This run uses the IHP SG13G2 PDK with a modified .lib file. The gates' delay, capacitance and power values were changed, so the results differ from those of the original IHP SG13G2. The other PDK files (.lef, .gds, wire RC) are unchanged.

`config.mk`:
```
export PLATFORM = ihp-sg13g2
export DESIGN_NAME = fetch_unit
export DESIGN_NICKNAME = d
export VERILOG_FILES = /design/src/rtl/fetch_unit.sv
export SDC_FILE = /design/constraint.sdc
export NUM_CORES = 1
export LEC_CHECK = 0
export ABC_AREA = 1
export BUFFER_PORTS_ARGS = -buffer_cell sg13g2_buf_2
export CAP_MARGIN = 20
export CORE_ASPECT_RATIO = 0.9
export CORE_MARGIN = 24
export CORE_UTILIZATION = 31
export CTS_BUF_LIST = sg13g2_buf_8
export DETAILED_ROUTE_END_ITERATION = 10
export GPL_TIMING_DRIVEN = 0
export LIB_FILES = /design/modified/sg13g2_stdcell_typ_1p20V_25C.lib
export SLEW_MARGIN = 10
export SYNTH_ARGS = -nofsm -noshare
export SYNTH_HDL_FRONTEND = slang
export SYNTH_SLANG_ARGS = --single-unit
```
`constraint.sdc`:
```
create_clock -name clk -period 5.2 [get_ports clk]
set_input_delay 0.52 -clock clk [delete_from_list [all_inputs] [get_ports clk]]
set_output_delay 0.52 -clock clk [all_outputs]
set_load 0.01 [all_outputs]
```
`src/rtl/fetch_unit.sv`:
```
// Instruction-fetch / next-PC stage: owns the architectural PC, reads instruction memory
// over req/gnt/rvalid, holds one instruction for decode and redirects on jumps and branches.
module fetch_unit #(
    parameter int              XLEN     = 32,
    parameter logic [XLEN-1:0] RESET_PC = '0
) (
    input  logic            clk,
    input  logic            rst,
    output logic            imem_req,
    output logic [XLEN-1:0] imem_addr,
    input  logic            imem_gnt,
    input  logic            imem_rvalid,
    input  logic [31:0]     imem_rdata,
    output logic [31:0]     instr_o,
    output logic [XLEN-1:0] pc_o,
    output logic            instr_valid,
    input  logic            instr_ready,
    input  logic [1:0]      pc_sel,
    input  logic            jump,
    input  logic            branch_taken,
    input  logic [XLEN-1:0] imm,
    input  logic [XLEN-1:0] rs1_data,
    output logic            trap_misaligned,
    output logic [XLEN-1:0] trap_pc
);

    typedef enum logic [1:0] {FETCH, WAIT, VALID, TRAP} state_t;

    state_t          state;
    state_t          state_next;
    logic [XLEN-1:0] pc;
    logic [XLEN-1:0] next_pc;
    logic            data_arrives;
    logic            accept;
    logic            misaligned;

    assign data_arrives = ((state == FETCH) && imem_gnt && imem_rvalid) ||
                          ((state == WAIT) && imem_rvalid);
    assign accept       = (state == VALID) && instr_ready;
    assign misaligned   = (next_pc[1:0] != 2'b00);

    // NOTE: every always_comb output gets a default first so no path leaves it unassigned (no latch).
    always_comb begin
        next_pc = pc + XLEN'(4);
        if (jump) begin
            unique case (pc_sel)
                2'b00: next_pc = pc + XLEN'(4);
                2'b01: next_pc = pc + imm;
                2'b10: next_pc = (rs1_data + imm) & {{(XLEN-1){1'b1}}, 1'b0};
                2'b11: next_pc = branch_taken ? pc + imm : pc + XLEN'(4);
            endcase
        end
    end

    // NOTE: sequential state uses non-blocking assignments so every register samples pre-edge values.
    always_ff @(posedge clk or posedge rst) begin
        if (rst) state <= FETCH;
        else     state <= state_next;
    end

    always_comb begin
        state_next = state;
        unique case (state)
            FETCH: if (imem_gnt) state_next = imem_rvalid ? VALID : WAIT;
            WAIT:  if (imem_rvalid) state_next = VALID;
            VALID: if (instr_ready) state_next = misaligned ? TRAP : FETCH;
            TRAP:  state_next = TRAP;
        endcase
    end

    // The request is masked by rst so it cannot glitch high while reset is held.
    always_comb begin
        imem_req    = (state == FETCH) && !rst;
        instr_valid = (state == VALID);
    end

    // NOTE: only control and architectural registers are reset; there is no memory array here to clear.
    always_ff @(posedge clk or posedge rst) begin
        if (rst) begin
            pc              <= RESET_PC;
            instr_o         <= '0;
            trap_misaligned <= 1'b0;
            trap_pc         <= '0;
        end else begin
            if (data_arrives) instr_o <= imem_rdata;
            if (accept) begin
                if (misaligned) begin
                    trap_misaligned <= 1'b1;
                    trap_pc         <= next_pc;
                end else begin
                    pc <= next_pc;
                end
            end
        end
    end

    assign imem_addr = pc;
    assign pc_o      = pc;

endmodule
```
`ihp-sg13g2_excerpts/config.mk`:
```
# Some lines of ihp-sg13g2/config.mk
# A value set with ?= is a default, which the design's own settings replace.
export DONT_USE_CELLS += \
sg13g2_lgcp_1 \
sg13g2_sighold \
sg13g2_slgcp_1 \
sg13g2_dfrbp_2
export IO_PLACER_V ?= Metal2
export IO_PLACER_H ?= Metal3
export CORE_MARGIN ?= 17.5
export PLACE_DENSITY ?= 0.65
export MIN_ROUTING_LAYER    ?= Metal2
export MAX_ROUTING_LAYER    ?= Metal5
```
`ihp-sg13g2_excerpts/tech.lef`:
```
# Some lines of ihp-sg13g2/lef/sg13g2_tech.lef
LAYER Metal2
  TYPE ROUTING ;
  DIRECTION VERTICAL ;
  PITCH 0.48 ;
  WIDTH 0.20 ;
END Metal2
LAYER Metal3
  TYPE ROUTING ;
  DIRECTION HORIZONTAL ;
  PITCH 0.42 ;
  WIDTH 0.20 ;
END Metal3
LAYER Metal4
  TYPE ROUTING ;
  DIRECTION VERTICAL ;
  PITCH 0.48 ;
  WIDTH 0.20 ;
END Metal4
LAYER Metal5
  TYPE ROUTING ;
  DIRECTION HORIZONTAL ;
  PITCH 0.42 ;
  WIDTH 0.20 ;
END Metal5
# Some lines of ihp-sg13g2/lef/sg13g2_stdcell.lef
SITE CoreSite
  CLASS CORE ;
  SIZE 0.48 BY 3.78 ;
END CoreSite
```
`ihp-sg13g2_excerpts/setRC.tcl`:
```
# Some lines of ihp-sg13g2/setRC.tcl
# Resistance in kohm and capacitance in pF, per um of wire. Final timing uses extracted values instead.
set_layer_rc -layer Metal2 -resistance 2.53519E-03 -capacitance 1.69121E-04
set_layer_rc -layer Metal3 -resistance 1.54329E-03 -capacitance 1.82832E-04
set_layer_rc -layer Metal4 -resistance 6.31424E-04 -capacitance 1.66454E-04
set_layer_rc -layer Metal5 -resistance 6.84051E-04 -capacitance 8.57431E-05
set_wire_rc -signal -resistance 2.07259E-03 -capacitance 1.73072E-04
set_wire_rc -clock -resistance 2.48603E-03 -capacitance 1.44812E-04
```
`ihp-sg13g2_excerpts/modified/cells.lib`:
```
/* modified .lib (not the original values) */
/* An excerpt, not the whole library; the values are the modified ones that the flow read. Cells:
   for some kinds of gate, the type with the most instances after synthesis. It also covers part of
   the worst setup path after layout. Some of that path's arcs have their delay table, with only the
   index points near the path's slews and loads. Further tables are examples, with their first few
   index points only. Other cells, attributes and tables are omitted. */
/* /design/modified/sg13g2_stdcell_typ_1p20V_25C.lib (modified) */
library (sg13g2_stdcell_typ_1p20V_25C) {
  delay_model : table_lookup;
  capacitive_load_unit (1,pf);
  leakage_power_unit : "1pW";
  time_unit : "1ns";
  voltage_unit : "1V";
  nom_voltage : 1.2;
  power_lut_template (POWER_7x7ds1) {
    variable_1 : input_transition_time;
    variable_2 : total_output_net_capacitance;
  }
  lu_table_template (TIMING_DELAY_7x7ds1) {
    variable_1 : input_net_transition;
    variable_2 : total_output_net_capacitance;
  }
  power_lut_template (passive_POWER_7x1ds1) {
    variable_1 : input_transition_time;
  }
  cell (sg13g2_a21oi_1) {
    area : 9.072;
    cell_leakage_power : 139.662;
    pin (Y) {
      direction : "output";
      function : "!((A1*A2)+B1)";
      max_capacitance : 0.3;
      timing () {
        related_pin : "A1";
        timing_sense : negative_unate;
        timing_type : combinational;
        cell_rise (TIMING_DELAY_7x7ds1) {
          index_1 ("0.0186, 0.0966, 0.174");
          index_2 ("0.001, 0.0234");
          values ( \
            "0.0286152, 0.109009", \
            "0.0443152, 0.128809", \
            "0.0529093, 0.145456" \
          );
        }
      }
      internal_power () {
        related_pin : "B1";
        rise_power (POWER_7x7ds1) {
          index_1 ("0.0186, 0.0966");
          index_2 ("0.001, 0.0234");
          values ( \
            "0.00365993, 0.00439017", \
            "0.00356292, 0.00398402" \
          );
        }
      }
    }
    pin (A1) {
      direction : "input";
      capacitance : 0.00319476;
    }
    pin (A2) {
      direction : "input";
      capacitance : 0.00323246;
    }
    pin (B1) {
      direction : "input";
      capacitance : 0.00305099;
    }
  }
  cell (sg13g2_and2_1) {
    area : 9.072;
    cell_leakage_power : 119.721;
    pin (X) {
      direction : "output";
      function : "(A*B)";
      max_capacitance : 0.3;
      timing () {
        related_pin : "A";
        timing_sense : positive_unate;
        timing_type : combinational;
        cell_rise (TIMING_DELAY_7x7ds1) {
          index_1 ("0.0186, 0.0966, 0.174");
          index_2 ("0.001, 0.0234");
          values ( \
            "0.0444193, 0.0905049", \
            "0.0659864, 0.112724", \
            "0.0801394, 0.127431" \
          );
        }
      }
    }
    pin (A) {
      direction : "input";
      capacitance : 0.00279682;
    }
    pin (B) {
      direction : "input";
      capacitance : 0.00278973;
    }
  }
  cell (sg13g2_buf_1) {
    area : 7.2576;
    cell_leakage_power : 140.103;
    pin (X) {
      direction : "output";
      function : "A";
      max_capacitance : 0.3;
    }
    pin (A) {
      direction : "input";
      capacitance : 0.00167491;
    }
  }
  cell (sg13g2_buf_2) {
    area : 9.072;
    pin (X) {
      direction : "output";
      function : "A";
      max_capacitance : 0.6;
      timing () {
        related_pin : "A";
        timing_sense : positive_unate;
        timing_type : combinational;
        cell_rise (TIMING_DELAY_7x7ds1) {
          index_1 ("0.0186, 0.0966, 0.174");
          index_2 ("0.001, 0.0468, 0.078");
          values ( \
            "0.045976, 0.103486, 0.139373", \
            "0.0766769, 0.135073, 0.170921", \
            "0.0965411, 0.156152, 0.192055" \
          );
        }
      }
    }
    pin (A) {
      direction : "input";
      capacitance : 0.00193825;
    }
  }
  cell (sg13g2_dfrbpq_1) {
    area : 48.9888;
    cell_leakage_power : 663.671;
    pin (Q) {
      direction : "output";
      function : "IQ";
      max_capacitance : 0.3;
      timing () {
        related_pin : "CLK";
        timing_sense : non_unate;
        timing_type : rising_edge;
        cell_rise (TIMING_DELAY_7x7ds1) {
          index_1 ("0.0186, 0.0966");
          index_2 ("0.001, 0.0234, 0.039");
          values ( \
            "0.123486, 0.175029, 0.209249", \
            "0.153168, 0.205165, 0.239476" \
          );
        }
      }
    }
    pin (CLK) {
      direction : "input";
      capacitance : 0.00240962;
      internal_power () {
        rise_power (passive_POWER_7x1ds1) {
          index_1 ("0.0186, 0.0966");
          values ( \
            "0.0152446, 0.0147115" \
          );
        }
      }
    }
    pin (D) {
      direction : "input";
      capacitance : 0.00123507;
    }
    pin (RESET_B) {
      direction : "input";
      capacitance : 0.00442539;
    }
    ff (IQ,IQN) {
      clear : "RESET_B'";
      clocked_on : "CLK";
      next_state : "D";
    }
  }
  cell (sg13g2_inv_1) {
    area : 5.4432;
    cell_leakage_power : 103.325;
    pin (Y) {
      direction : "output";
      function : "!(A)";
      max_capacitance : 0.3;
      timing () {
        related_pin : "A";
        timing_sense : negative_unate;
        timing_type : combinational;
        cell_rise (TIMING_DELAY_7x7ds1) {
          index_1 ("0.0186, 0.0966");
          index_2 ("0.001, 0.0234");
          values ( \
            "0.0162461, 0.0670686", \
            "0.0314684, 0.100629" \
          );
        }
      }
    }
    pin (A) {
      direction : "input";
      capacitance : 0.00278143;
    }
  }
  cell (sg13g2_mux2_1) {
    area : 18.144;
    cell_leakage_power : 305.46;
    pin (X) {
      direction : "output";
      function : "(!S*A0)+(S*A1)";
      max_capacitance : 0.3;
      timing () {
        related_pin : "A0";
        timing_sense : positive_unate;
        timing_type : combinational;
        cell_rise (TIMING_DELAY_7x7ds1) {
          index_1 ("0.0186, 0.0966, 0.174");
          index_2 ("0.001, 0.0234, 0.039");
          values ( \
            "0.0536561, 0.101618, 0.131766", \
            "0.0777754, 0.125964, 0.156177", \
            "0.0941884, 0.142983, 0.173293" \
          );
        }
      }
    }
    pin (A0) {
      direction : "input";
      capacitance : 0.00228005;
    }
    pin (A1) {
      direction : "input";
      capacitance : 0.00236538;
    }
    pin (S) {
      direction : "input";
      capacitance : 0.00414125;
    }
  }
  cell (sg13g2_nand2_1) {
    area : 7.2576;
    cell_leakage_power : 101.557;
    pin (Y) {
      direction : "output";
      function : "!(A*B)";
      max_capacitance : 0.3;
      timing () {
        related_pin : "A";
        timing_sense : negative_unate;
        timing_type : combinational;
        cell_fall (TIMING_DELAY_7x7ds1) {
          index_1 ("0.0186, 0.0966, 0.174");
          index_2 ("0.001, 0.0234, 0.039");
          values ( \
            "0.0262299, 0.108004, 0.163458", \
            "0.0460501, 0.144071, 0.200254", \
            "0.0572222, 0.175042, 0.235065" \
          );
        }
      }
    }
    pin (A) {
      direction : "input";
      capacitance : 0.00277049;
    }
    pin (B) {
      direction : "input";
      capacitance : 0.002859;
    }
  }
  cell (sg13g2_nor2_1) {
    area : 7.2576;
    cell_leakage_power : 104.484;
    pin (Y) {
      direction : "output";
      function : "!(A+B)";
      max_capacitance : 0.3;
      timing () {
        related_pin : "A";
        timing_sense : negative_unate;
        timing_type : combinational;
        cell_rise (TIMING_DELAY_7x7ds1) {
          index_1 ("0.0186, 0.0966");
          index_2 ("0.001, 0.0234");
          values ( \
            "0.0385921, 0.159084", \
            "0.0603618, 0.187717" \
          );
        }
      }
      timing () {
        related_pin : "B";
        timing_sense : negative_unate;
        timing_type : combinational;
        cell_fall (TIMING_DELAY_7x7ds1) {
          index_1 ("0.0186, 0.0966");
          index_2 ("0.001, 0.0234");
          values ( \
            "0.0201836, 0.0678414", \
            "0.0397408, 0.110199" \
          );
        }
      }
      internal_power () {
        related_pin : "B";
        rise_power (POWER_7x7ds1) {
          index_1 ("0.0186, 0.0966, 0.174");
          index_2 ("0.001, 0.0234, 0.039");
          values ( \
            "0.00386465, 0.0045875, 0.00459184", \
            "0.00372033, 0.00414927, 0.00421072", \
            "0.00398693, 0.004111, 0.00414394" \
          );
        }
      }
    }
    pin (A) {
      direction : "input";
      capacitance : 0.00228051;
    }
    pin (B) {
      direction : "input";
      capacitance : 0.00218929;
    }
  }
  cell (sg13g2_o21ai_1) {
    area : 9.072;
    cell_leakage_power : 157.034;
    pin (Y) {
      direction : "output";
      function : "!((A1+A2)*B1)";
      max_capacitance : 0.3;
      timing () {
        related_pin : "A1";
        timing_sense : negative_unate;
        timing_type : combinational;
        cell_rise (TIMING_DELAY_7x7ds1) {
          index_1 ("0.0186, 0.0966, 0.174");
          index_2 ("0.001, 0.0234");
          values ( \
            "0.0795414, 0.266116", \
            "0.113464, 0.304678", \
            "0.135522, 0.33768" \
          );
        }
      }
    }
    pin (A1) {
      direction : "input";
      capacitance : 0.00273096;
    }
    pin (A2) {
      direction : "input";
      capacitance : 0.00270589;
    }
    pin (B1) {
      direction : "input";
      capacitance : 0.0025998;
    }
  }
  cell (sg13g2_xor2_1) {
    area : 14.5152;
    cell_leakage_power : 158.943;
    pin (X) {
      direction : "output";
      function : "(A^B)";
      max_capacitance : 0.3;
      timing () {
        related_pin : "A";
        timing_sense : non_unate;
        timing_type : combinational;
        cell_rise (TIMING_DELAY_7x7ds1) {
          index_1 ("0.0186, 0.0966, 0.174");
          index_2 ("0.001, 0.0234, 0.039");
          values ( \
            "0.0475682, 0.15444, 0.227637", \
            "0.0707451, 0.181251, 0.254686", \
            "0.0849285, 0.20382, 0.27787" \
          );
        }
      }
    }
    pin (A) {
      direction : "input";
      capacitance : 0.00551546;
    }
    pin (B) {
      direction : "input";
      capacitance : 0.00493019;
    }
  }
}
```
# results with the modified .lib
== Yosys cells after proc, flatten, opt, wreduce, memory -nomap -nowiden ==
Cells that the tools add are included.

* Bits in registers: 99
* Input bits: 105
* Output and inout bits: 131
* Word-level logic and storage cells: 40

* $add $sub $neg: 3
* Equal/unequal tests: 9
* Mux-type cells: 9
* Bitwise operators: 1
* Reductions and logical operators: 13

{| class="wikitable"
|+ Operators by type and width
! cell !! number
|-
| one-hot mux 32 bit (4 select lines) || 1
|-
| adder 32 bit || 2
|-
| 2-to-1 mux 32 bit || 2
|-
| adder 32 x 3 -> 32 bit, second input constant || 1
|-
| 2-to-1 mux 2 bit || 5
|-
| == test 2 bit, second input constant || 4
|-
| one-hot mux 2 bit (4 select lines) || 1
|-
| logical AND 1 bit || 5
|-
| == test 2 x 1 -> 1 bit, second input constant || 2
|-
| zero test 2 bit || 2
|-
| != test 2 bit, second input constant || 2
|-
| AND reduction 2 bit || 2
|-
| AND reduction 3 bit || 1
|-
| != test 2 x 1 -> 1 bit, second input constant || 1
|-
| nonzero test 2 bit || 1
|-
| zero test 1 bit || 1
|-
| logical OR 1 bit || 1
|-
| NOT 1 bit || 1
|}

== Longest topological paths before layout ==
* Depth after elaboration: 8
* Depth in mapped cells: 40
* Mapped depth without buffers: 40

== Worst setup path before layout ==
No wires, ideal clock.

* Kind: input to register
* From: input imm[1]
* To: register pc[30] (netlist: imem_addr[30])
* Setup time: 0.092 ns
* Data arrival time: 2.217 ns
* Required time: 5.108 ns
* Path slack: 2.891 ns
* Cell stages on the path: 37
* Path buffers: 0
* Cells stage by stage: inv_2 -> nor2_1 -> a21oi_1 -> inv_1 -> a21oi_1 -> a21oi_2 -> nand2_1 -> a21oi_1 -> nand2_1 -> a21oi_1 -> nand2_2 -> a21oi_2 -> nand2_1 -> a21oi_1 -> nand2_2 -> a21oi_2 -> nand2_2 -> a21oi_2 -> nand2_2 -> a21oi_2 -> nand2_2 -> a21oi_2 -> nand2_1 -> a21oi_1 -> nand2_2 -> a21oi_1 -> nand2_2 -> a21oi_2 -> nand2_1 -> a21oi_1 -> nand2_2 -> a21oi_1 -> nor2_1 -> nand2b_1 -> nand2_2 -> a21oi_2 -> a21oi_2

* Cells in the longest elaborated chain, start to end: 7
* Elaborated cells on any way between the ends: 8
* Those cells by class: add/sub: 2; mux: 3; bitwise: 1; reduce/logical: 2

{| class="wikitable"
|+ Ends and longest elaborated chain
! what !! RTL line !! RTL
|-
| start, declared || 21 || <nowiki>input logic [XLEN-1:0] imm,</nowiki>
|-
| adder 32 bit || 48, 50 ||
|-
| 2-to-1 mux 32 bit || 50 || <nowiki>2'b11: next_pc = branch_taken ? pc + imm : pc + XLEN'(4);</nowiki>
|-
| one-hot mux 32 bit (4 select lines) * || 46 || <nowiki>unique case (pc_sel)</nowiki>
|-
| 2-to-1 mux 32 bit * || 45 || <nowiki>if (jump) begin</nowiki>
|-
| nonzero test 2 bit || 40 || <nowiki>assign misaligned = (next_pc[1:0] != 2'b00);</nowiki>
|-
| NOT 1 bit (no line) || -- ||
|-
| AND reduction 2 bit (no line) || -- ||
|-
| end signal, assigned || 91 || <nowiki>pc <= next_pc;</nowiki>
|-
| end, declared || 31 || <nowiki>logic [XLEN-1:0] pc;</nowiki>
|}

Mark *: on every way between the ends. The rest lies on a longest branch, timed or not.
A chain may end at the register's enable or synchronous reset.

== Worst setup path after layout ==
* From: input imm[1]
* To: register trap_pc[30]

* Cells in the longest elaborated chain, start to end: 6
* Elaborated cells on any way between the ends: 7
* Those cells by class: add/sub: 2; mux: 3; reduce/logical: 2

{| class="wikitable"
|+ Ends and longest elaborated chain
! what !! RTL line !! RTL
|-
| adder 32 bit || 48, 50 ||
|-
| 2-to-1 mux 32 bit || 50 ||
|-
| one-hot mux 32 bit (4 select lines) * || 46 ||
|-
| 2-to-1 mux 32 bit * || 45 ||
|-
| nonzero test 2 bit || 40 ||
|-
| AND reduction 2 bit (no line) || -- ||
|-
| end signal, assigned || 89 || <nowiki>trap_pc <= next_pc;</nowiki>
|-
| end, declared || 24 || <nowiki>output logic [XLEN-1:0] trap_pc</nowiki>
|}

Marks and branches as above.

== Use of the excerpt's cells after synthesis ==
{| class="wikitable"
|+ Cells by type
! cell type !! number !! area of all instances (µm²)
|-
| nor2_1 || 188 || 1,364.4
|-
| a21oi_1 || 126 || 1,143.1
|-
| buf_1 || 103 || 747.5
|-
| dfrbpq_1 || 99 || 4,849.9
|-
| nand2_1 || 69 || 500.8
|-
| inv_1 || 65 || 353.8
|-
| xor2_1 || 58 || 841.9
|-
| mux2_1 || 32 || 580.6
|-
| o21ai_1 || 32 || 290.3
|-
| and2_1 || 16 || 145.2
|-
| buf_2 || 1 || 9.1
|-
| other types (19) || 313 || 4,033.9
|-
| all cells || 1,102 || 14,860.4
|}

== Worst setup path after layout, arc by arc ==
With extracted wires. A load is pins plus wire; the timer also models wire resistance, so a delay can differ from the table's value at that load.

* Kind: input to register
* Arrival at the input port: 0.5200 ns

{| class="wikitable"
|+ Arcs
! cell type !! pins !! edges !! input wire delay (ns) !! input slew (ns) !! fanout !! output load (pF) !! arc delay (ns) !! output arrival (ns)
|-
| buf_2 || A -> X || rise -> rise || 0.0001 || 0.0001 || 1 || 0.0182 || 0.0599 || 0.5800
|-
| inv_2 || A -> Y || rise -> fall || 0.0006 || 0.0380 || 4 || 0.0135 || 0.0301 || 0.6107
|-
| nor2_1 || A -> Y || fall -> rise || 0.0001 || 0.0229 || 2 || 0.0089 || 0.0824 || 0.6932
|-
| a21oi_1 || B1 -> Y || rise -> fall || 0.0001 || 0.0818 || 2 || 0.0140 || 0.0496 || 0.7429
|-
| inv_1 || A -> Y || fall -> rise || 0.0002 || 0.0595 || 1 || 0.0036 || 0.0313 || 0.7744
|-
| a21oi_1 || A1 -> Y || rise -> fall || 0.0000 || 0.0241 || 3 || 0.0159 || 0.0641 || 0.8385
|-
| a21oi_2 || A1 -> Y || fall -> rise || 0.0002 || 0.0678 || 4 || 0.0195 || 0.0699 || 0.9086
|-
| nand2_1 || A -> Y || rise -> fall || 0.0005 || 0.0636 || 1 || 0.0044 || 0.0515 || 0.9606
|-
| a21oi_1 || A1 -> Y || fall -> rise || 0.0000 || 0.0395 || 2 || 0.0106 || 0.0675 || 1.0282
|-
| nand2_1 || A -> Y || rise -> fall || 0.0001 || 0.0683 || 1 || 0.0080 || 0.0674 || 1.0958
|-
| a21oi_1 || A1 -> Y || fall -> rise || 0.0001 || 0.0546 || 3 || 0.0187 || 0.1006 || 1.1964
|-
| nand2_2 || A -> Y || rise -> fall || 0.0002 || 0.1077 || 1 || 0.0086 || 0.0618 || 1.2585
|-
| [14 not listed] || -- || -- || -- || -- || -- || -- || -- || --
|-
| a21oi_1 || A1 -> Y || fall -> rise || 0.0001 || 0.0391 || 2 || 0.0170 || 0.0907 || 2.1505
|-
| nand2_2 || A -> Y || rise -> fall || 0.0004 || 0.0995 || 2 || 0.0124 || 0.0691 || 2.2201
|-
| a21oi_2 || A1 -> Y || fall -> rise || 0.0002 || 0.0520 || 3 || 0.0194 || 0.0664 || 2.2866
|-
| nand2_1 || A -> Y || rise -> fall || 0.0003 || 0.0642 || 1 || 0.0044 || 0.0515 || 2.3384
|-
| a21oi_1 || A1 -> Y || fall -> rise || 0.0000 || 0.0420 || 2 || 0.0107 || 0.0686 || 2.4070
|-
| nand2_2 || A -> Y || rise -> fall || 0.0001 || 0.0691 || 2 || 0.0086 || 0.0523 || 2.4595
|-
| a21oi_1 || A1 -> Y || fall -> rise || 0.0001 || 0.0397 || 2 || 0.0084 || 0.0598 || 2.5193
|-
| nor2_1 || B -> Y || rise -> fall || 0.0001 || 0.0576 || 1 || 0.0030 || 0.0351 || 2.5545
|-
| nand2b_1 || A_N -> Y || fall -> fall || 0.0000 || 0.0277 || 1 || 0.0066 || 0.0787 || 2.6333
|-
| nand2_2 || B -> Y || fall -> rise || 0.0001 || 0.0465 || 1 || 0.0076 || 0.0380 || 2.6714
|-
| a21oi_2 || A1 -> Y || rise -> fall || 0.0001 || 0.0290 || 2 || 0.0188 || 0.0476 || 2.7191
|-
| a21oi_2 || A1 -> Y || fall -> rise || 0.0003 || 0.0437 || 1 || 0.0032 || 0.0350 || 2.7544
|}

* Data arrival time: 2.7544 ns
* Required time: 5.2741 ns
* Path slack: 2.5196 ns

# results with the modified .lib
==> impl_metrics.toml <==
[die]
die_x_microns = 278.8
initial_core_util_pct = 31.60
dieArea_sq_um = 71300
die_h_microns = 255.7
num_rows = 54
taps = 0
num_io_pins = 236
fp.coreArea_sq_um = 47030

[place]
io_buffer_count = 189
place_hpwl_mm = 34.98
place_area_sq_um = 16910
gp_congestion = 0.5971

[synth]
yosysMostFrequentCell = "nor2_1"
synth_top_area_share_pct = 32.64
synthTopCellsByCount = "nor2_1, a21oi_1, buf_1, dfrbpq_1, a22oi_1"
syn_inst = 1102
synth_nets = 1207
synth.distinct_cells = 30
yosys_warnings = 1
ys_seq_elements = 99
synth-main-ff-cell = "dfrbpq_1"
avgSynthCellArea_sq_um = 13.49
synth.cell_area_sq_um = 14860
ys_seq_area_share_pct = 32.64
yosysTopAreaCell = "dfrbpq_1"
ys_top_cells_by_area = "dfrbpq_1, nor2_1, a21oi_1"

[clocking]
root_buffer = "buf_8"
cts_tree = "done"
clock_path_buffers = 2
cts_buffers = 17
clk_pin_slew_ns = 0.03
insertion_delay_ns = 0.17
hold_buffers = 0
h-tree-depth = 4
cts_setup_buffers = 0
cts.sinks = 99
postCtsResizedCells = 0

[final_layout]
n_antenna_cell = 0
seq_area_sq_um = 4850
fillers = 3096
drive_gt1_share_pct = 24.65
fin_area_sq_um = 17380
fin_util_pct = 36.96
final_nets = 1461
area_delta_synth_final_pct = 16.96
multi_input_area_sq_um = 8029

[setup_path]
reg2regPathDepth = 32
reg2reg_to = "imem_addr[31]"
critPathArrivalTime_ns = 2.75
cp-startpoint = "imm[1]"
cp.required_ns = 5.27
critPathTopFamily = "compound AO/OA/AOI/OAI gates"
start_kind = "primary input"
endpoint_kind = "flop"
path_buf_inv = 3
cp_slowest_cell = "a21oi_1"
rrSetupSlack_ns = 2.75
cpPeakStageDelay_ns = 0.10
reg2reg_from = "imem_addr[2]"
critPathKind = "in2reg"
cp_max_fo = 4

[drt]
drt_pre_antenna_iters = 5
routed_wl_mm = 41.94
post_drt_wl_per_cell_microns = 30.68
avgViaCountPerCell = 5.851
first_iter_violations = 342
route.detailed.drc = 0
antenna_left = 0
vias = 7999

[sta]
relSlewSlack_pct = 88.01
clock.fmax_ghz = 0.3731
rsz0062_at_grt = "false"
drv_fanout = 1
fin_tns_setup_ns = 0
hold_slack_ns = 0.2294
worstMarginPinSlew_ns = 0.3007
fin_skew_ns = 0.01033
period_share_pct = 51.55
setup_violations = 0
drv_slew = 0
finalCriticalPeriod_ns = 2.680
finalHoldViolations = 0

[worst_hold_path]
min_delay_path_depth = 2
hold_class = "reg2reg"
hp-start = "trap_pc[0]"
hold_end = "trap_pc[0]"

[global_route]
grt_max_degree = 17
antenna_found_initial = 0
grt_pass1_wl_mm = 60.19
grt_pass1_vias = 8017
grt_overflow_total = 0
grt_use_total_pct = 7.590

[power_and_ir_drop]
power.leakage_uw = 2.056
irDropWorstVdd_mv = 5.569
p_per_area_nw_per_um2 = 292.3

[status]
violations = "fanout limit"
outcome = "finished, violations left"

[job]
maxCapViolations = 0
worst min-delay path, delay by kind of cell (launching register included):
family | cells | cell delay [ns]
flops | 1 | 0.14
buf+inv | 1 | 0.02
compound gates | 1 | 0.05
layout make-up:
class                   instances  share of cell area, %
clock buffers                  17                  2.307
inverters                      69                  2.223
flip-flops and latches         99                  27.90
multi-input cells             794                  46.19
repair buffers                235                  11.78
clock inverters                13                 0.4071
plain buffers                 140                  9.195
layout by cell type, fill, tap and decap left out, types with 16 or more instances in the layout:
cell type / count
buf_2: 190
nor2_1: 188
buf_1: 149
a21oi_1: 126
dfrbpq_1: 99
a22oi_1: 84
inv_1: 78
nand2_1: 69
xor2_1: 58
buf_8: 42
a21oi_2: 40
nand2_2: 38
mux2_1: 32
nand3_1: 32
o21ai_1: 32
xnor2_1: 25
and2_1: 16
per-layer routing:
layer	share of wire, %	vias to the layer above	GRT usage [%]	wire length, microns
Metal2	48	3654	16.69	20270
Metal5	0	-	0	0
Metal1	-	4209	-	-
Metal4	2.1	0	0.1629	893
Metal3	50	136	13.74	20780
report_power, final:
part           switching [uW]  total [uW]  internal [uW]
Sequential                148        2290           2140
Clock                     195         465            268
Combinational            1030        2330           1300
state kept, by name, summed over array words and instances, names as in the netlist:
signal and count:
trap_misaligned 1, trap_pc 32, instr_o 32, imem_addr 32, state 2
worst max-delay path by stage:
| stage | to | slack [ns] | depth (start not counted) |
|---|---|---|---|
| 2_1_floorplan | imem_addr[30] | 2.89 | 37 |
| 3_3_place_gp | imem_addr[30] | 2.44 | 38 |
| 3_5_place_dp | trap_pc[30] | 2.38 | 38 |
| 4_1_cts | trap_pc[30] | 2.56 | 38 |
| 5_1_grt | imem_addr[31] | 2.32 | 41 |
| 6_report | trap_pc[30] | 2.52 | 38 |
stage by stage:
| stage | setup WS (ns) | std cells | total power (uW) |
|---|---|---|---|
| 2_1_floorplan | 2.891 | 1102 | 3907 |
| 3_3_place_gp | 2.440 | 1291 | 4577 |
| 3_5_place_dp | 2.381 | 1337 | 4635 |
| 4_1_cts | 2.565 | 1367 | 5114 |
| 5_1_grt | 2.316 | 1367 | 5352 |
| 6_report | 2.520 | 1367 | 5082 |
logic make-up after synthesis:
group,Yosys count,synth area share (%)
DFF,99,32.64
and+or+nand+nor,395,22.14
AOI/OAI and AO/OA,284,19.86
xor gates and xnor gates,83,8.107
buffers and inverters,209,13.36
muxes,32,3.907
Power figures use the tool's default switching activity.
